==> src/rtl/adsr_poly.sv <==
// Polyphonic ADSR envelope generator: VOICES independent voices sharing stage times and sustain.
// Define ADSR_POLY_RETRIG_EN to let gate_on restart ATTACK from the current level in any active stage.
module adsr_poly #(
  parameter int unsigned VOICES = 4,
  parameter int unsigned ENV_W  = 8
) (
  input  logic                      clk,
  input  logic                      rst,
  input  logic                      sample_rate,
  input  logic [VOICES-1:0]         gate_on,
  input  logic [VOICES-1:0]         gate_off,
  input  logic [6:0]                adsr_a,
  input  logic [6:0]                adsr_d,
  input  logic [6:0]                adsr_r,
  input  logic [ENV_W-1:0]          adsr_s,
  output logic [VOICES*ENV_W-1:0]   env_out,
  output logic [VOICES-1:0]         active,
  output logic                      env_dv
);

  localparam logic [2:0] StIdle    = 3'd0;
  localparam logic [2:0] StAttack  = 3'd1;
  localparam logic [2:0] StDecay   = 3'd2;
  localparam logic [2:0] StSustain = 3'd3;
  localparam logic [2:0] StRelease = 3'd4;

  localparam int unsigned ProdW = 2 * ENV_W;
  localparam logic [ENV_W-1:0] EnvMax = '1;

  logic env_dv_q;

  always_ff @(posedge clk or posedge rst) begin
    if (rst) begin
      env_dv_q <= 1'b0;
    end else begin
      env_dv_q <= sample_rate;
    end
  end

  assign env_dv = env_dv_q;

  for (genvar v = 0; v < VOICES; v++) begin : g_voice
    logic [2:0]       st_q, st_d;
    logic [15:0]      p_q, p_d;
    logic [ENV_W-1:0] l0_q, l0_d;
    logic [ENV_W-1:0] env_q, env_d;
    logic [ENV_W-1:0] scale, mul_a;
    logic [ProdW-1:0] prod;
    logic [6:0]       t;
    logic [7:0]       step;
    logic [16:0]      sum;

    // Output level from registered state; reaches env_out one cycle later.
    always_comb begin
      scale = p_q[15 -: ENV_W];
      mul_a = '0;
      unique case (st_q)
        StAttack:  mul_a = EnvMax - l0_q;
        StDecay:   mul_a = EnvMax - adsr_s;
        StRelease: mul_a = l0_q;
        default:   mul_a = '0;
      endcase
      prod  = ProdW'(mul_a) * ProdW'(scale);
      env_d = '0;
      case (st_q)
        StAttack:  env_d = l0_q + ENV_W'(prod >> ENV_W);
        StDecay:   env_d = EnvMax - ENV_W'(prod >> ENV_W);
        StSustain: env_d = adsr_s;
        StRelease: env_d = l0_q - ENV_W'(prod >> ENV_W);
        default:   env_d = '0;
      endcase
    end

    always_comb begin
      case (st_q)
        StAttack: t = adsr_a;
        StDecay:  t = adsr_d;
        default:  t = adsr_r;
      endcase
      step = 8'd128 - {1'b0, t};
      sum  = {1'b0, p_q} + {9'd0, step};
      st_d = st_q;
      p_d  = p_q;
      l0_d = l0_q;
      // Accepted gate events take priority over the phase step; gate_off beats gate_on.
      if (gate_off[v] && (st_q == StAttack || st_q == StDecay || st_q == StSustain)) begin
        st_d = StRelease;
        p_d  = '0;
        l0_d = env_q;
      end else if (!gate_off[v] && gate_on[v] && st_q == StIdle) begin
        st_d = StAttack;
        p_d  = '0;
        l0_d = '0;
`ifdef ADSR_POLY_RETRIG_EN
      end else if (!gate_off[v] && gate_on[v]) begin
        st_d = StAttack;
        p_d  = '0;
        l0_d = env_q;
`endif
      end else if (sample_rate &&
                   (st_q == StAttack || st_q == StDecay || st_q == StRelease)) begin
        p_d = sum[15:0];
        if (sum[16]) begin
          case (st_q)
            StAttack: st_d = StDecay;
            StDecay:  st_d = StSustain;
            default:  st_d = StIdle;
          endcase
        end
      end
    end

    always_ff @(posedge clk or posedge rst) begin
      if (rst) begin
        st_q  <= StIdle;
        p_q   <= '0;
        l0_q  <= '0;
        env_q <= '0;
      end else begin
        st_q  <= st_d;
        p_q   <= p_d;
        l0_q  <= l0_d;
        env_q <= env_d;
      end
    end

    assign env_out[v*ENV_W +: ENV_W] = env_q;
    assign active[v] = (st_q != StIdle);
  end

endmodule

==> config.mk <==
export PLATFORM = asap7
export DESIGN_NAME = adsr_poly
export DESIGN_NICKNAME = d
export VERILOG_FILES = /design/src/rtl/adsr_poly.sv
export SDC_FILE = /design/constraint.sdc
export NUM_CORES = 1
export LEC_CHECK = 0
export ABC_AREA = 1
export BUFFER_PORTS_ARGS = -buffer_cell BUFx2_ASAP7_75t_R
export CORE_ASPECT_RATIO = 1.5
export CORE_UTILIZATION = 25
export CORNER = WC
export CTS_CLUSTER_DIAMETER = 40
export DETAILED_ROUTE_END_ITERATION = 8
export SLEW_MARGIN = 40
export SYNTH_ARGS = -nofsm -noshare
export SYNTH_HDL_FRONTEND = slang
export SYNTH_SLANG_ARGS = --single-unit
==> constraint.sdc <==
# times in ps, capacitances in fF
create_clock -name clk -period 1357 [get_ports clk]
set_clock_uncertainty 15 [all_clocks]
set_input_delay 67.85 -clock clk [delete_from_list [all_inputs] [get_ports clk]]
set_output_delay 67.85 -clock clk [all_outputs]
set_load 1 [all_outputs]
==> asap7_excerpts/config.mk <==
# From asap7/config.mk (excerpt)
# A value set with ?= is a default, which the design's own settings replace.
export DONT_USE_CELLS          = *x1p*_ASAP7* *xp*_ASAP7*
export DONT_USE_CELLS          += SDF* ICG*
export PLACE_DENSITY ?= 0.60
export MIN_ROUTING_LAYER       ?= M2
export MIN_CLK_ROUTING_LAYER   ?= M4
export MAX_ROUTING_LAYER       ?= M7
==> asap7_excerpts/tech.lef <==
# From asap7/lef/asap7_tech_1x_201209.lef (excerpt)
LAYER M2
  TYPE ROUTING ;
  DIRECTION HORIZONTAL ;
  WIDTH 0.018 ;
  PITCH 0.045 0.036 ;
END M2
LAYER M3
  TYPE ROUTING ;
  DIRECTION VERTICAL ;
  PITCH 0.036 ;
  WIDTH 0.018 ;
END M3
LAYER M4
  TYPE ROUTING ;
  DIRECTION HORIZONTAL ;
  PITCH 0.048 ;
  WIDTH 0.024 ;
END M4
LAYER M5
  TYPE ROUTING ;
  DIRECTION VERTICAL ;
  PITCH 0.048 ;
  WIDTH 0.024 ;
END M5
LAYER M6
  TYPE ROUTING ;
  DIRECTION HORIZONTAL ;
  PITCH 0.064 ;
  WIDTH 0.032 ;
END M6
LAYER M7
  TYPE ROUTING ;
  DIRECTION VERTICAL ;
  PITCH 0.064 ;
  WIDTH 0.032 ;
  TYPE ROUTING ;
  DIRECTION VERTICAL ;
END M7
# From asap7/lef/asap7sc7p5t_28_R_1x_220121a.lef (excerpt)
SITE asap7sc7p5t
  CLASS CORE ;
  SIZE 0.054 BY 0.270 ;
END asap7sc7p5t
==> asap7_excerpts/setRC.tcl <==
# From asap7/setRC.tcl (excerpt)
# Resistance in kohm and capacitance in fF, per um of wire. Final timing uses extracted values instead.
set_layer_rc -layer M2 -resistance 4.62311E-02 -capacitance 1.84542E-01
set_layer_rc -layer M3 -resistance 3.63251E-02 -capacitance 1.53955E-01
set_layer_rc -layer M4 -resistance 2.03083E-02 -capacitance 1.89434E-01
set_layer_rc -layer M5 -resistance 1.93005E-02 -capacitance 1.71593E-01
set_layer_rc -layer M6 -resistance 1.18619E-02 -capacitance 1.76146E-01
set_layer_rc -layer M7 -resistance 1.25311E-02 -capacitance 1.47030E-01
set_wire_rc -signal -resistance 3.23151E-02 -capacitance 1.73323E-01
set_wire_rc -clock -resistance 5.13971E-02 -capacitance 1.44549E-01
==> asap7_excerpts/cells.lib <==
/* Parts of the Liberty data used for synthesis and timing (excerpt, values as in the source).
   Cells: for some kinds of gate, the type with the most instances after synthesis of the first run.
   Some cells of the worst setup path after layout of the first run are included. Some of that
   path's arcs have their delay table, in full. Of an arc's conditions, only those that set its
   delay on the path are kept. All files have the units and conditions of the first. Everything else
   is left out. */
/* asap7/lib/NLDM/asap7sc7p5t_INVBUF_RVT_SS_nldm_220122.lib.gz */
library (asap7sc7p5t_INVBUF_RVT_SS_nldm_211120) {
  delay_model : table_lookup;
  capacitive_load_unit (1,ff);
  leakage_power_unit : "1pW";
  time_unit : "1ps";
  voltage_unit : "1V";
  nom_temperature : 100;
  nom_voltage : 0.63;
  operating_conditions (PVT_0P63V_100C) {
    process : 1;
    temperature : 100;
    voltage : 0.63;
  }
  lu_table_template (delay_template_7x7_x1) {
    variable_1 : input_net_transition;
    variable_2 : total_output_net_capacitance;
  }
  cell (BUFx3_ASAP7_75t_R) {
    area : 0.08748;
    pin (Y) {
      direction : output;
      function : "A";
      timing () {
        related_pin : "A";
        timing_sense : positive_unate;
        timing_type : combinational;
        cell_fall (delay_template_7x7_x1) {
          index_1 ("5, 10, 20, 40, 80, 160, 320");
          index_2 ("1.44, 2.88, 5.76, 11.52, 23.04, 46.08, 92.16");
          values ( \
            "24.8193, 28.1881, 33.8516, 43.8214, 62.7618, 100.097, 174.548", \
            "26.432, 29.8185, 35.4588, 45.4512, 64.3912, 101.754, 176.216", \
            "30.0864, 33.4763, 39.1304, 49.1311, 68.0859, 105.434, 179.877", \
            "37.0392, 40.4033, 46.0787, 56.0753, 74.8951, 112.239, 186.67", \
            "47.6339, 51.3206, 57.2445, 67.4644, 86.3942, 123.388, 197.774", \
            "61.529, 65.5229, 72.0153, 82.5057, 101.724, 138.992, 212.794", \
            "79.2514, 83.8899, 91.0093, 102.165, 121.673, 158.937, 233.361" \
          );
        }
      }
    }
    pin (A) {
      direction : input;
      capacitance : 0.587707;
      rise_capacitance : 0.587656;
      fall_capacitance : 0.587707;
    }
  }
  cell (INVx1_ASAP7_75t_R) {
    area : 0.04374;
    leakage_power () {
      value : 707.158;
    }
    pin (Y) {
      direction : output;
      function : "!A";
    }
    pin (A) {
      direction : input;
      capacitance : 0.578766;
      rise_capacitance : 0.578766;
      fall_capacitance : 0.578112;
    }
  }
}
/* asap7/lib/NLDM/asap7sc7p5t_SIMPLE_RVT_SS_nldm_211120.lib.gz */
library (asap7sc7p5t_SIMPLE_RVT_SS_nldm_211120) {
  lu_table_template (delay_template_7x7_x1) {
    variable_1 : input_net_transition;
    variable_2 : total_output_net_capacitance;
  }
  cell (NAND2x1_ASAP7_75t_R) {
    area : 0.08748;
    leakage_power () {
      value : 1019.9;
    }
    pin (Y) {
      direction : output;
      function : "(!A) + (!B)";
    }
    pin (A) {
      direction : input;
      capacitance : 0.924899;
      rise_capacitance : 0.924899;
      fall_capacitance : 0.89242;
    }
    pin (B) {
      direction : input;
      capacitance : 0.924444;
      rise_capacitance : 0.924352;
      fall_capacitance : 0.924444;
    }
  }
  cell (NOR2x1_ASAP7_75t_R) {
    area : 0.08748;
    leakage_power () {
      value : 1352.53;
    }
    pin (Y) {
      direction : output;
      function : "(!A * !B)";
    }
    pin (A) {
      direction : input;
      capacitance : 0.940205;
      rise_capacitance : 0.913092;
      fall_capacitance : 0.940205;
    }
    pin (B) {
      direction : input;
      capacitance : 0.955654;
      rise_capacitance : 0.955654;
      fall_capacitance : 0.953931;
    }
  }
  cell (XOR2x2_ASAP7_75t_R) {
    area : 0.16038;
    pin (Y) {
      direction : output;
      function : "(A * !B) + (!A * B)";
      timing () {
        related_pin : "A";
        timing_sense : positive_unate;
        timing_type : combinational;
        when : "!B";
        cell_fall (delay_template_7x7_x1) {
          index_1 ("5, 10, 20, 40, 80, 160, 320");
          index_2 ("1.44, 2.88, 5.76, 11.52, 23.04, 46.08, 92.16");
          values ( \
            "39.8352, 45.4082, 54.4166, 69.8652, 98.5067, 154.591, 266.287", \
            "41.1186, 46.6898, 55.6935, 71.1532, 99.8011, 155.88, 267.567", \
            "43.9556, 49.5256, 58.5288, 73.9917, 102.651, 158.723, 270.423", \
            "50.4115, 55.9178, 64.9187, 80.3782, 109.038, 165.118, 276.803", \
            "61.8452, 67.5368, 76.4102, 91.9969, 120.786, 176.875, 288.549", \
            "77.5574, 83.5765, 93.1046, 109.014, 137.993, 194.148, 305.75", \
            "98.5988, 105.341, 115.534, 132.032, 161.177, 217.725, 329.271" \
          );
        }
      }
    }
    pin (A) {
      direction : input;
      capacitance : 0.847255;
      rise_capacitance : 0.783507;
      fall_capacitance : 0.847255;
    }
    pin (B) {
      direction : input;
      capacitance : 0.901156;
      rise_capacitance : 0.901156;
      fall_capacitance : 0.893152;
    }
  }
}
Word level (Yosys, flattened, before mapping)
Index checks and enable logic that the tools add are counted.
{ "totals": {"ff_bits": 141, "input_bits": 40, "out_inout_bits": 37, "wordCells": 170} }
{ "op_classes": {"n_addsub": 25, "n_mul": 4, "eq_ne": 16, "mux": 52, "reduce_logical": 56} }
{ "op_table": {"columns": ["op", "count"], "rows": [
  ["2-to-1 mux 16 bit", 12],
  ["case mux 8 bit (4 select lines)", 4],
  ["case mux 8 bit (3 select lines)", 4],
  ["subtractor 8 bit, first input constant", 9],
  ["adder 16 x 8 -> 17 bit", 4],
  ["multiplier 8 x 8 -> 16 bit", 4],
  ["2-to-1 mux 8 bit", 8],
  ["case mux 7 bit (2 select lines)", 4],
  ["2-to-1 mux 3 bit", 16],
  ["nonzero test 3 bit", 12],
  ["adder 8 bit", 4],
  ["subtractor 8 x 7 -> 8 bit, first input constant", 4],
  ["subtractor 8 bit", 4],
  ["== test 3 x 2 -> 1 bit, second input constant", 8],
  ["logical AND 1 bit", 16],
  ["case mux 2 bit (2 select lines)", 4],
  ["== test 3 x 1 -> 1 bit, second input constant", 4],
  ["== test 3 bit, second input constant", 4],
  ["logical NOT 3 bit", 4],
  ["logical OR 1 bit", 12],
  ["AND reduction 2 bit", 4],
  ["nonzero test 2 bit", 4],
  ["logical NOT 1 bit", 4]
]} }

Logic depth before layout (Yosys ltp)
Gate-level depths: netlist of the first run.
{ "logic_depth": {"depth_word": 8, "depth_mapped": 36, "ltp_nobuf": 33} }

Least setup slack after synthesis of the first run
OpenSTA, ideal clock, no wires.
{ "synth_path": {"kind": "reg2reg", "startpoint": "reg g_voice[0].st_q[0]", "endpoint": "reg g_voice[0].env_q[7]", "setup_time_ps": 36.9, "t_arrival_ps": 1465.7, "required_time_ps": 1305.1, "setup_slack_ps": -160.6, "path_stages_with_launch": 35, "n_path_buf": 3, "period_less_slack_ps": 1517.6, "path_cell_list": "DFFASRHQNx1 -> INVx1 -> AND3x1 -> BUFx2 -> BUFx2 -> NOR2x1 -> AO21x1 -> OA21x2 -> BUFx2 -> INVx1 -> NAND2x1 -> FAx1 -> FAx1 -> INVx1 -> FAx1 -> INVx1 -> FAx1 -> XOR2x2 -> AND3x1 -> AND3x1 -> AOI21x1 -> NAND2x1 -> XOR2x2 -> AOI21x1 -> NOR2x1 -> XNOR2x2 -> FAx1 -> INVx1 -> NAND2x1 -> OA21x2 -> AOI21x1 -> NOR2x1 -> OAI21x1 -> AND2x2 -> OAI21x1"} }
{ "synth_via": {"elab_chain_len": 5, "word_cells_on_any_way": 10, "cone_classes": "add/sub: 3; mul: 1; eq/ne: 4; mux: 2"} }
{ "synth_lines": {"columns": ["item", "line_no", "source"], "rows": [
  ["start, declared", "43", "logic [2:0] st_q, st_d;"],
  ["start signal, assigned", "115", "st_q <= StIdle;"],
  ["start signal, assigned", "120", "st_q <= st_d;"],
  ["== test 3 bit (tied with other cells)", "57, 65", null],
  ["case mux 8 bit (3 select lines)", "57", "unique case (st_q)"],
  ["multiplier 8 x 8 -> 16 bit", "63", "prod = ProdW'(mul_a) * ProdW'(scale);"],
  ["subtractor 8 bit (tied with other cells)", "69", "StRelease: env_d = l0_q - ENV_W'(prod >> ENV_W);"],
  ["case mux 8 bit (4 select lines) *", "65", "case (st_q)"],
  ["net g_voice[0].env_d[7]", "46", "logic [ENV_W-1:0] env_q, env_d;"],
  ["end signal, assigned", "123", "env_q <= env_d;"],
  ["end, declared", "46", null]
]} }
The timed path passes the listed nets; every way through them passes the cells marked *.
A chain may end at the register's enable or synchronous reset.

Final worst setup path of the first run
{ "layout_path": {"startpoint": "reg g_voice[0].st_q[2]", "endpoint": "reg g_voice[0].env_q[7]"} }
The elaborated chain is that of the path after synthesis.

Cells and area after synthesis of the first run, for the excerpt's cell types
{ "synth_cell_usage": {"columns": ["cell_type", "count", "area_um2"], "rows": [
  ["INVx1", 493, 21.564],
  ["NOR2x1", 257, 22.482],
  ["NAND2x1", 186, 16.271],
  ["XOR2x2", 167, 26.783],
  ["other types (43)", 1328, 193.214],
  ["total", 2431, 280.315]
]} }

Worst setup path after layout of the first run, arc by arc
Loads are pin plus wire capacitance. Wire resistance can move a delay away from a plain table lookup.
{ "layout_launch": {"kind": "reg2reg", "launch_clock_arrival_ps": 120.0} }
{ "layout_arcs": {"columns": ["cell_type", "arc", "edge_in_out", "input_wire_delay_ps", "input_slew_ps", "fanout", "load_cap_fF", "arc_delay_ps", "t_out_ps"], "rows": [
  ["DFFASRHQNx1", "CLK to QN", "rise to fall", 0.0, 20.8, 4, 3.34, 112.8, 232.8],
  ["BUFx3", "A to Y", "fall to fall", 0.4, 65.4, 2, 1.60, 44.2, 277.4],
  ["AND3x4", "B to Y", "fall to fall", 0.1, 15.1, 5, 5.12, 45.8, 323.2],
  ["BUFx6f", "A to Y", "fall to fall", 0.8, 24.9, 4, 5.32, 32.9, 356.9],
  ["NAND2x1", "B to Y", "fall to rise", 1.2, 17.6, 4, 3.37, 33.9, 391.9],
  ["AO21x1", "A2 to Y", "rise to rise", 0.7, 80.8, 1, 2.05, 51.8, 444.5],
  ["FAx1", "B to SN", "rise to fall", 0.2, 37.5, 1, 1.83, 99.7, 544.4],
  ["FAx1", "A to SN", "fall to fall", 0.1, 92.3, 1, 0.68, 77.1, 621.6],
  ["INVx1", "A to Y", "fall to rise", 0.1, 50.3, 1, 2.02, 33.6, 655.2],
  ["FAx1", "B to SN", "rise to fall", 0.2, 42.0, 1, 0.66, 65.3, 720.7],
  ["INVx1", "A to Y", "fall to rise", 0.1, 38.9, 1, 1.43, 26.3, 747.1],
  ["FAx1", "CI to SN", "rise to fall", 0.1, 30.7, 2, 1.68, 92.3, 839.5],
  ["[... 7 more ...]", null, null, null, null, null, null, null, null],
  ["XOR2x2", "A to Y", "fall to fall", 0.1, 24.7, 1, 1.48, 45.6, 1128.4],
  ["FAx1", "CI to CON", "fall to rise", 0.1, 18.8, 1, 0.71, 31.6, 1160.1],
  ["INVx1", "A to Y", "rise to fall", 0.1, 59.7, 1, 1.49, 28.1, 1188.3],
  ["FAx1", "CI to CON", "fall to rise", 0.1, 29.6, 2, 1.81, 49.2, 1237.6],
  ["INVx1", "A to Y", "rise to fall", 0.2, 85.7, 2, 2.02, 37.9, 1275.6],
  ["NAND2x1", "B to Y", "fall to rise", 0.1, 41.7, 1, 0.74, 23.6, 1299.3],
  ["OA21x2", "B to Y", "rise to rise", 0.1, 24.8, 1, 1.22, 35.5, 1334.9],
  ["AOI21x1", "A2 to Y", "rise to fall", 0.1, 17.5, 2, 1.63, 18.2, 1353.2],
  ["NOR2x1", "B to Y", "fall to rise", 0.1, 33.3, 2, 1.86, 27.8, 1381.1],
  ["OAI21x1", "A1 to Y", "rise to fall", 0.2, 37.5, 2, 1.52, 21.9, 1403.2],
  ["AND2x2", "A to Y", "fall to fall", 0.1, 26.0, 1, 1.01, 35.7, 1439.0],
  ["OAI21x1", "A2 to Y", "fall to rise", 0.1, 13.3, 1, 0.62, 16.5, 1455.7]
]} }
{ "layout_path_end": {"t_arrival_ps": 1455.7, "required_time_ps": 1424.2, "setup_slack_ps": -31.5} }

==> results of run 1 <==
[sequential cells by signal, summed over array words and instances, names as in the netlist]
signal         cells
g_voice.st_q      12
g_voice.l0_q      32
g_voice.env_q     32
env_dv             1
g_voice.p_q       64
[cells in the mapped netlist, drive strengths merged, types with 33 or more instances]
| library cell | instances |
|---|---|
| OR2 | 33 |
| AOI21 | 102 |
| AO21 | 140 |
| FA | 148 |
| AO32 | 52 |
| AND3 | 47 |
| OA21 | 46 |
| NOR2 | 266 |
| AO22 | 60 |
| OAI21 | 111 |
| NAND2 | 196 |
| DFFASRHQN | 141 |
| INV | 507 |
| BUF | 102 |
| AND2 | 166 |
| XOR2 | 172 |
[worst reg2reg max path, delay by kind of cell, from the launching register on]
family | cells | stage delay, ps
buf+inv | 7 | 218
fa+ha+maj | 6 | 416
simple gates | 9 | 328
flops | 1 | 113
xor+xnor | 2 | 96
compound gates | 6 | 165
[repair_timing]
item,in CTS,in global routing
setup endpoints to repair,20,19
pin swaps,79,114
hold endpoints to repair,30,1
setup buffers,36,35
cloned,0,0
hold buffers,11,1
gates resized for setup,33,41
[area by class of cell]
cell class,instances,area [um2],share of cell area
clock inverter,13,1.95,0.00581
tie,141,6.17,0.0183
timing repair buffer,462,36.3,0.108
tap,378,11.0,0.0328
multi-input combinational,1680,199,0.591
clock buffer,19,5.55,0.0165
sequential,141,53.5,0.159
inverter,507,23.0,0.0683
[through the flow]
step           hold WS (ps)  worst slack, ps
2_1_floorplan          34.0            -86.4
3_3_place_gp           61.7            -75.4
3_5_place_dp           62.4            -88.3
4_1_cts               0.944            -44.3
5_1_grt                4.47            -94.8
6_report               6.37            -31.5
[cells by family (layout without fill, tap and decap cells)]
logic type	Yosys count	in the layout
xor gates and xnor gates	203	203
AOI/OAI and AO/OA	551	551
other	1	141
buffers and inverters	609	1001
and+or+nand+nor	761	761
adders and majority gates	165	165
DFF	141	141
[path summary, 6_finish.rpt]
path,slack [ps],endpoint,depth (start not counted),start
worst min register to register,80,g_voice[3].l0_q[4],2,g_voice[3].env_q[4]
worst min-delay path,6,g_voice[3].st_q[1],4,gate_off[3]
worst max register to register,-32,g_voice[0].env_q[7],30,g_voice[0].st_q[2]
max in group asynchronous,1022,g_voice[3].l0_q[5],8,rst
worst max-delay path,-32,g_voice[0].env_q[7],30,g_voice[0].st_q[2]
min in group asynchronous,31,env_dv,5,rst
[per-layer routing]
metal	up-vias	GRT usage	share of wire
M1	8184	-	-
M2	12200	0.138	0.35
M3	866	0.153	0.56
M4	64	0.0129	0.071
M5	0	0.0139	0.018
M6	0	0	0
M7	-	0	0
[power by group through the flow]
stage          Combinational [W]  Sequential [W]  Clock, W
4_1_cts                 0.000481        0.000127  0.000126
5_1_grt                 0.000517        0.000128  0.000131
2_1_floorplan           0.000379        0.000128         0
3_5_place_dp            0.000464        0.000129         0
6_report                0.000493        0.000127  0.000125
3_3_place_gp            0.000462        0.000129         0
==> summary.md, run 1 <==
| Metric | Value |
|---|---|
| CP Class | `reg2reg` |
| Die Footprint | `0.00126 mm2` |
| M2 WL | `2400 um` |
| Pint | `0.000403 W` |
| Area Overhead vs Synth | `20.0%` |
| Port Buffers | `76` |
| Critical Path RT | `1424 ps` |
| Final core utilization | `0.303` |
| RSZ-0062 raised after global routing | `yes` |
| First-pass GRT wire length | `10500 um` |
| Yosys reg bits | `141` |
| Total Neg Setup Slack | `-76.4 ps` |
| Fin crit share | `1.02` |
| Fmax | `720 MHz` |
| Routability congestion estimate | `0.593` |
| Main synth FF type | `DFFASRHQNx1` |
| XOR/XNOR Fraction of Synth Area | `0.117` |
| Grt ovf | `0` |
| Vias in the first global route | `20100` |
| Setup crit end kind | `flip-flop` |
| Power consumption | `0.000745 W` |
| Status | `finished, violations left` |
| Final std cells w/o fill | `3341` |
| Critical Path AT | `1456 ps` |
| CP max FO | `5` |
| Clk root buf | `BUFx8` |
| Commonest non-fill, non-tap cell in the layout | `INVx1` |
| Synth area leaders | `DFFASRHQNx1 19%, FAx1 11%, XOR2x2 9.6%` |
| Max-Cap Viols | `0` |
| I/O pin cnt | `77` |
| Top cell family by delay on the critical path | `adder cells` |
| Initial Utilization | `0.252` |
| Die width | `29.3 um` |
| Clk sink count | `141` |
| Worst-Skew Late Latency | `121 ps` |
| Path type of the worst min-delay path | `in2reg` |
| Area share of and/or/nand/nor cells after synthesis | `0.248` |
| LEAKAGE | `4470 nW` |
| Post-Syn Area | `280 um2` |
| Site row count | `151` |
| Nets | `3138` |
| Period minus WS final | `1389 ps` |
| Slowest stage cell, crit path | `DFFASRHQNx1` |
| Global-route usage over all layers | `0.0662` |
| Num CTS Buffers | `17` |
| CTS tree | `built` |
| Critical Path Max Stage Delay | `113 ps` |
| Post-synthesis cell type count | `47` |
| Number of setup violations in the final report | `5` |
| M3 wire len | `3880 um` |
| Adder-cell share of the synthesized area | `0.116` |
| # DRC | `0` |
| Hpwl dp | `5830 um` |
| Via count | `21300` |
| Most frequent cells in the layout | `466 x INVx1, 388 x BUFx2, 250 x NOR2x1` |
| P_sw | `0.000337 W` |
| Compound-Gate Fraction of Synth Area | `0.219` |
| Clock Pin Slew Worst Setup and Hold Paths | `21 ps` |
| Final wirelength | `6890 um` |
| Crit path buffers/inverters | `7` |
| WL per Instance | `2.06 um` |
| 1st-iter DRT viols | `388` |
| First-pass DRT Iterations | `4` |
| Setup ws final | `-31.5 ps` |
| Register area share after synthesis | `0.191` |
| Fill count | `5392` |
| Final Hold Violating Endpoints | `0` |
| Comb pwr share | `0.662` |
| CTS max path bufs | `2` |
| Fin. max-slew vios | `0` |
| Crit-path most repeated cell | `FAx1` |
| Violated checks | `negative setup slack` |
| DP Area | `319 um2` |
| Slew @ Worst Pin | `166 ps` |
| Core region area | `0.00111 mm2` |
| Async SR Flop Fraction | `1.00` |
| Cells after Synth | `2431` |
| Yosys warns | `1` |
| Antenna-violating nets left | `0` |
| Post-synth top area share | `0.191` |
| Largest family of logic cells by synthesized area | `simple AND/OR/NAND/NOR gates` |
| Sequential fraction of design power | `0.170` |
| PD cells | `2210 mW/mm2` |
| DR WL M4 | `488 um` |
| Sw Share | `0.453` |
| Placed Cells incl. Taps | `3224` |
| Antenna Cells | `0` |
| Crit path launch type | `flip-flop` |
| H-tree depth | `4` |
| Vias per std cell | `6.38` |
| Design area | `336 um2` |
| Layout cell share with drive strength beyond 1 | `0.357` |
| Synth area leader | `DFFASRHQNx1` |
| Clock power frac | `0.167` |
| VDD IR max | `1480 uV` |
| Largest net degree at the start of global routing | `73` |
| Syn_area_per_cell | `0.115 um2` |
| Worst slew margin | `0.482` |
| Die height | `43.0 um` |
No activity file was read; power rests on OpenSTA's default activity.
==> run 2, diff against run 1 <==
- PLACE_DENSITY: unset -> 0.42
==> summary.md, run 2 (synthesis results as in run 1) <==
| Metric | Value |
|---|---|
| CP max FO | `6` |
| WL per Instance | `2.25 um` |
| Routability congestion estimate | `0.586` |
| Critical Path Max Stage Delay | `97 ps` |
| VDD IR max | `1440 uV` |
| Slowest stage cell, crit path | `DFFASRHQNx1` |
| Final Hold Violating Endpoints | `0` |
| GRT M4 Usage | `0.0138` |
| Site row count | `151` |
| Setup crit end kind | `flip-flop` |
| Core region area | `0.00111 mm2` |
| Die Footprint | `0.00126 mm2` |
| Busiest grt layer | `M3` |
| Grt ovf | `0` |
| Layout cell share with drive strength beyond 1 | `0.366` |
| CTS tree | `built` |
| GRT M3 Usage | `0.172` |
| Worst slew margin | `0.467` |
| Max FFs per register | `64` |
| Die width | `29.3 um` |
| # DRC | `0` |
| Port Buffers | `76` |
| Path type of the worst min-delay path | `in2reg` |
| H-tree depth | `4` |
| PD cells | `2220 mW/mm2` |
| Clk root buf | `BUFx8` |
| Number of setup violations in the final report | `6` |
| Most frequent cells in the layout | `465 x INVx1, 411 x BUFx2, 251 x NOR2x1` |
| Violated checks | `negative setup slack` |
| Fin. max-slew vios | `0` |
| First-pass DRT Iterations | `4` |
| Fin crit share | `1.03` |
| LEAKAGE | `4560 nW` |
| Max-Cap Viols | `0` |
| I/O pin cnt | `77` |
| Area Overhead vs Synth | `21.0%` |
| Commonest non-fill, non-tap cell in the layout | `INVx1` |
| WHS | `6.82 ps` |
| DP Area | `323 um2` |
| Design area | `339 um2` |
| Status | `finished, violations left` |
| Fill count | `5584` |
| Clock Pin Slew Worst Setup and Hold Paths | `19 ps` |
| Area of the multi-input gates | `199 um2` |
| Critical Path RT | `1423 ps` |
| Initial Utilization | `0.252` |
| First-pass GRT wire length | `11600 um` |
| Most flops, register | `g_voice.p_q` |
| Crit path launch type | `flip-flop` |
| Final wirelength | `7620 um` |
| Num CTS Buffers | `17` |
| Setup ws final | `-35.1 ps` |
| Worst-Skew Late Latency | `119 ps` |
| Placement Setup Slack | `-110 ps` |
| Global-route usage over all layers | `0.0738` |
| Nets | `3184` |
| Critical Path AT | `1459 ps` |
| GRT M2 Usage | `0.154` |
| Fmax | `718 MHz` |
| Vias per std cell | `6.38` |
| FF+latch area | `53.5 um2` |
| Die height | `43.0 um` |
| Power consumption | `0.000752 W` |
| CP Class | `reg2reg` |
| Period minus WS final | `1392 ps` |
| Slew @ Worst Pin | `171 ps` |
| Vias in the first global route | `20900` |
| Clk sink count | `141` |
| Hpwl dp | `6500 um` |
| Antenna Cells | `0` |
| CTS max path bufs | `2` |
| Largest net degree at the start of global routing | `56` |
| Top Registers | `g_voice.p_q: 64 flops, g_voice.env_q: 32 flops, g_voice.l0_q: 32 flops` |
| 1st-iter DRT viols | `336` |
| Via count | `21600` |
| RSZ-0062 raised after global routing | `yes` |
| Antenna-violating nets left | `0` |
## run 2: cell count changes in the layout (fill, tap and decap cells not counted), moves of 2 or more
| cell | before | now |
|---|---|---|
| INVx6 | 3 | 0 |
| BUFx10 | 0 | 2 |
| INVx3 | 7 | 12 |
| BUFx3 | 54 | 77 |
| NAND2x2 | 27 | 25 |
| INVx2 | 32 | 30 |
| NAND2x1 | 169 | 171 |
| BUFx2 | 388 | 411 |
| CKINVDCx6p67 | 2 | 0 |
## run 2: final timing paths
| check | startpoint | cells past startpoint | slack, ps | endpoint |
|---|---|---|---|---|
| max in group asynchronous | rst | 7 | 1060 | g_voice[1].l0_q[4] |
| setup reg to reg | g_voice[0].st_q[0] | 35 | -35 | g_voice[0].env_q[7] |
| hold reg to reg | g_voice[3].env_q[6] | 2 | 84 | g_voice[3].l0_q[6] |
| min in group asynchronous | rst | 4 | 18 | g_voice[0].p_q[11] |
| hold / removal | adsr_s[7] | 3 | 7 | g_voice[0].env_q[7] |
| setup / recovery | g_voice[0].st_q[0] | 35 | -35 | g_voice[0].env_q[7] |
## run 2: timing repair
| item | CTS | global route |
|---|---|---|
| pin swaps | 79 | 94 |
| setup buffers | 38 | 31 |
| endpoints found under the setup margin | 20 | 20 |
| resized for setup | 44 | 47 |
| endpoints found under the hold margin | 39 | 0 |
| hold buffers | 12 | 0 |
## run 2: through the flow
stage               setup TNS, ps   util  std cells
finish                       -107  0.305       3386
floorplan                    -372      -       2571
CTS                          -225  0.301       3353
global route                -1015  0.305       3386
global placement             -917  0.290       3271
detailed placement           -988  0.290       3273
## run 2: final cells by class
type / count / share of cell area
inverter: 507 / 0.0679
clock inverter: 9 / 0.00215
multi-input combinational: 1680 / 0.586
clock buffer: 22 / 0.0178
timing repair buffer: 508 / 0.118
tap: 378 / 0.0325
sequential: 141 / 0.158
tie: 141 / 0.0182
## run 2: worst max-delay path: cells and delay by family (launching register included)
| kind | cells | cell delay [ps] |
|---|---|---|
| buf+inv | 9 | 304 |
| flops | 1 | 97 |
| fa+ha+maj | 6 | 360 |
| simple gates | 12 | 342 |
| compound gates | 6 | 131 |
| xor+xnor | 2 | 101 |
## run 2: report_power, final
part	leakage, nW	switching [W]	internal [W]	total [W]
clock network	141	0.0000458	0.0000762	0.000122
registers	271	0.0000175	0.000109	0.000127
logic	4150	0.000274	0.000225	0.000503
total	4560	0.000337	0.000410	0.000752
## run 2: routing by layer
layer	vias up	routed length, um
M7	-	0
M5	0	110
M3	746	4300
M1	8274	-
M2	12500	2780
M6	0	0
M4	72	429
==> run 3, diff against run 2 <==
- ABC_AREA: 1 -> unset
==> summary.md, run 3 <==
| Metric | Value |
|---|---|
| Commonest non-fill, non-tap cell in the layout | `BUFx2` |
| CP max FO | `7` |
| WHS Path Cells | `4` |
| H-tree depth | `4` |
| Crit Reg-Reg Startpoint | `g_voice[3].st_q[1]` |
| Antenna-violating nets left | `0` |
| Post-synth top cells | `313 x INVx1, 240 x NOR2x1, 161 x XNOR2x2, 148 x FAx1, 141 x DFFASRHQNx1` |
| Via count | `23600` |
| Fin crit share | `1.12` |
| Worst-Skew Late Latency | `121 ps` |
| Post-synth top area share | `0.182` |
| Die Footprint | `0.00132 mm2` |
| Syn_area_per_cell | `0.123 um2` |
| I/O pin cnt | `77` |
| M3 wire len | `4460 um` |
| Hpwl dp | `6810 um` |
| Port Buffers | `76` |
| Critical Path AT | `1593 ps` |
| Main synth FF type | `DFFASRHQNx1` |
| Die height | `44.0 um` |
| Largest net degree at the start of global routing | `27` |
| Worst slew margin | `0.466` |
| Period minus WS final | `1522 ps` |
| Path type of the worst min-delay path | `in2reg` |
| Clock Pin Slew Worst Setup and Hold Paths | `20 ps` |
| Placed Cells incl. Taps | `3404` |
| Synth area leaders | `DFFASRHQNx1 18%, FAx1 10%, XNOR2x2 8.8%` |
| Antenna Cells | `0` |
| Sw Share | `0.423` |
| Worst-case reg-to-reg path depth | `26` |
| # DRC | `0` |
| Reg-to-Reg End | `g_voice[3].env_q[7]` |
| Status | `finished, violations left` |
| DR WL M4 | `438 um` |
| Clock power frac | `0.162` |
| Area Overhead vs Synth | `23.6%` |
| Vias per std cell | `6.76` |
| First-pass DRT Iterations | `4` |
| Yosys warns | `1` |
| Setup ws final | `-165 ps` |
| Crit path launch type | `flip-flop` |
| Cells after Synth | `2386` |
| Count leader, synth | `INVx1` |
| RSZ-0062 raised after global routing | `yes` |
| Num CTS Buffers | `17` |
| Yosys reg bits | `141` |
| PD cells | `2050 mW/mm2` |
| Grt ovf | `0` |
| Final wirelength | `8040 um` |
| Max FFs per register | `64` |
| Final Hold Violating Endpoints | `0` |
| Clk root buf | `BUFx8` |
| Worst Setup EP | `g_voice[3].env_q[7]` |
| Fmax | `657 MHz` |
| Violated checks | `negative setup slack` |
| Most frequent cells in the layout | `563 x BUFx2, 307 x INVx1, 235 x NOR2x1` |
| Top layer reached by signal wires | `M5` |
| Comb pwr share | `0.664` |
| Final std cells w/o fill | `3491` |
| CP Class | `reg2reg` |
| Global-route usage over all layers | `0.0740` |
| Max-Cap Viols | `0` |
| CTS tree | `built` |
| Fin. max-slew vios | `0` |
| Initial Utilization | `0.252` |
| Slew @ Worst Pin | `171 ps` |
| Critical Path RT | `1428 ps` |
| Top Registers | `g_voice.p_q: 64 flops, g_voice.env_q: 32 flops, g_voice.l0_q: 32 flops` |
| Synth area leader | `DFFASRHQNx1` |
| Async SR Flop Fraction | `1.00` |
| Die width | `30.0 um` |
| Post-synthesis cell type count | `51` |
| Final core utilization | `0.311` |
| Pint | `0.000425 W` |
| VDD IR max | `1410 uV` |
| First-pass GRT wire length | `12400 um` |
| M2 WL | `3080 um` |
| Layout cell share with drive strength beyond 1 | `0.466` |
| Site row count | `155` |
| Core region area | `0.00117 mm2` |
| P_sw | `0.000315 W` |
| WL per Instance | `2.30 um` |
| Setup crit end kind | `flip-flop` |
| 1st-iter DRT viols | `531` |
| Nets | `3279` |
| CTS max path bufs | `2` |
| Routability congestion estimate | `0.575` |
| CP startpoint | `g_voice[3].st_q[1]` |
| Register area share after synthesis | `0.182` |
| Sequential fraction of design power | `0.174` |
| Number of setup violations in the final report | `20` |
| Clk sink count | `141` |
| Most flops, register | `g_voice.p_q` |
| Post-Syn Area | `294 um2` |
| LEAKAGE | `5170 nW` |
| Vias in the first global route | `22500` |
| Reg2reg setup slack | `-165 ps` |
run 3: cell types whose count changed in the layout (fill, tap and decap cells not counted), moves of 78 or more:
cell and delta:
NAND2x1 -101, XNOR2x2 +133, BUFx2 +152, OR2x2 +78
XOR2x2 -83, INVx1 -158
run 3: per-layer routing:
metal,global-route usage,up-vias
M7,0,-
M6,0,0
M5,0.00858,0
M4,0.0118,57
M3,0.171,838
M2,0.163,13800
M1,-,8930
run 3: per-stage QoR:
stage | worst slack, ps | power, W | cell area (um2) | setup TNS [ps] | hold WS [ps]
global placement | -249 | 0.000607 | 348 | -3093 | 67.1
finish | -165 | 0.000746 | 363 | -2192 | 6.98
detailed placement | -245 | 0.000612 | 350 | -3268 | 67.5
global route | -230 | 0.000776 | 363 | -3523 | 4.74
CTS | -172 | 0.000747 | 362 | -2313 | 1.43
floorplan | -357 | 0.000512 | 302 | -4076 | 34.0
run 3: power groups by stage:
stage	registers (W)	logic (W)	clock network, W
after floorplan	0.000126	0.000386	0
after global placement	0.000131	0.000476	0
after detailed placement	0.000131	0.000481	0
after CTS	0.000130	0.000494	0.000123
after global routing	0.000131	0.000518	0.000127
final	0.000130	0.000495	0.000121
run 3: timing repair:
action,in CTS,in global routing
setup buffers,36,11
gates resized for setup,39,20
gates cloned,1,0
hold buffers,9,0
pin swaps,77,52
endpoints found under the hold margin,40,0
setup endpoints to repair,25,28
run 3: critical path, stage by stage (launching register included):
cell,delay [ps]
DFFASRHQNx1,123
BUFx6f,50
OR4x1,68
AND3x2,37
OR2x2,39
FAx1,98
FAx1,88
INVx1,33
FAx1,67
INVx1,28
FAx1,65
BUFx3,38
XNOR2x2,55
OR4x1,61
OR5x1,68
OA33x2,58
OA211x2,62
OR2x2,39
XNOR2x2,51
XNOR2x2,60
FAx1,56
BUFx3,46
MAJx2,34
OA21x2,33
AO221x1,36
AND4x1,48
OR4x1,27
run 3: final cells by class:
| class | count | area, um2 |
|---|---|---|
| Clock buffer | 22 | 5.90 |
| Tie cell | 141 | 6.17 |
| Inverter | 321 | 14.3 |
| Tap cell | 388 | 11.3 |
| Clock inverter | 9 | 0.758 |
| Sequential cell | 141 | 53.5 |
| Fill cell | 5661 | 805 |
| Timing Repair Buffer | 697 | 55.5 |
| Multi-Input combinational cell | 1772 | 216 |
run 3: how the worst min path moves through the flow:
stage	to	startpoint	slack, ps
after global placement	g_voice[2].l0_q[0]	g_voice[2].env_q[0]	67
after global routing	g_voice[2].st_q[1]	gate_off[2]	5
after floorplan	env_dv	sample_rate	34
final	g_voice[2].st_q[1]	gate_off[2]	7
after detailed placement	g_voice[2].l0_q[5]	g_voice[2].env_q[5]	67
after CTS	g_voice[2].st_q[1]	gate_off[2]	1
run 3: cells by family (layout without fill, tap and decap cells):
| group | after synthesis | count (layout) | synth area share |
|---|---|---|---|
| adder cells (fa/ha/maj) | 220 | 220 | 0.135 |
| flip-flops | 141 | 141 | 0.182 |
| AND/OR/NAND/NOR | 820 | 820 | 0.252 |
| XOR/XNOR | 253 | 253 | 0.138 |
| other | 1 | 141 | 0.000149 |
| buffers and inverters | 472 | 1049 | 0.0882 |
| AO/OA/AOI/OAI | 479 | 479 | 0.204 |
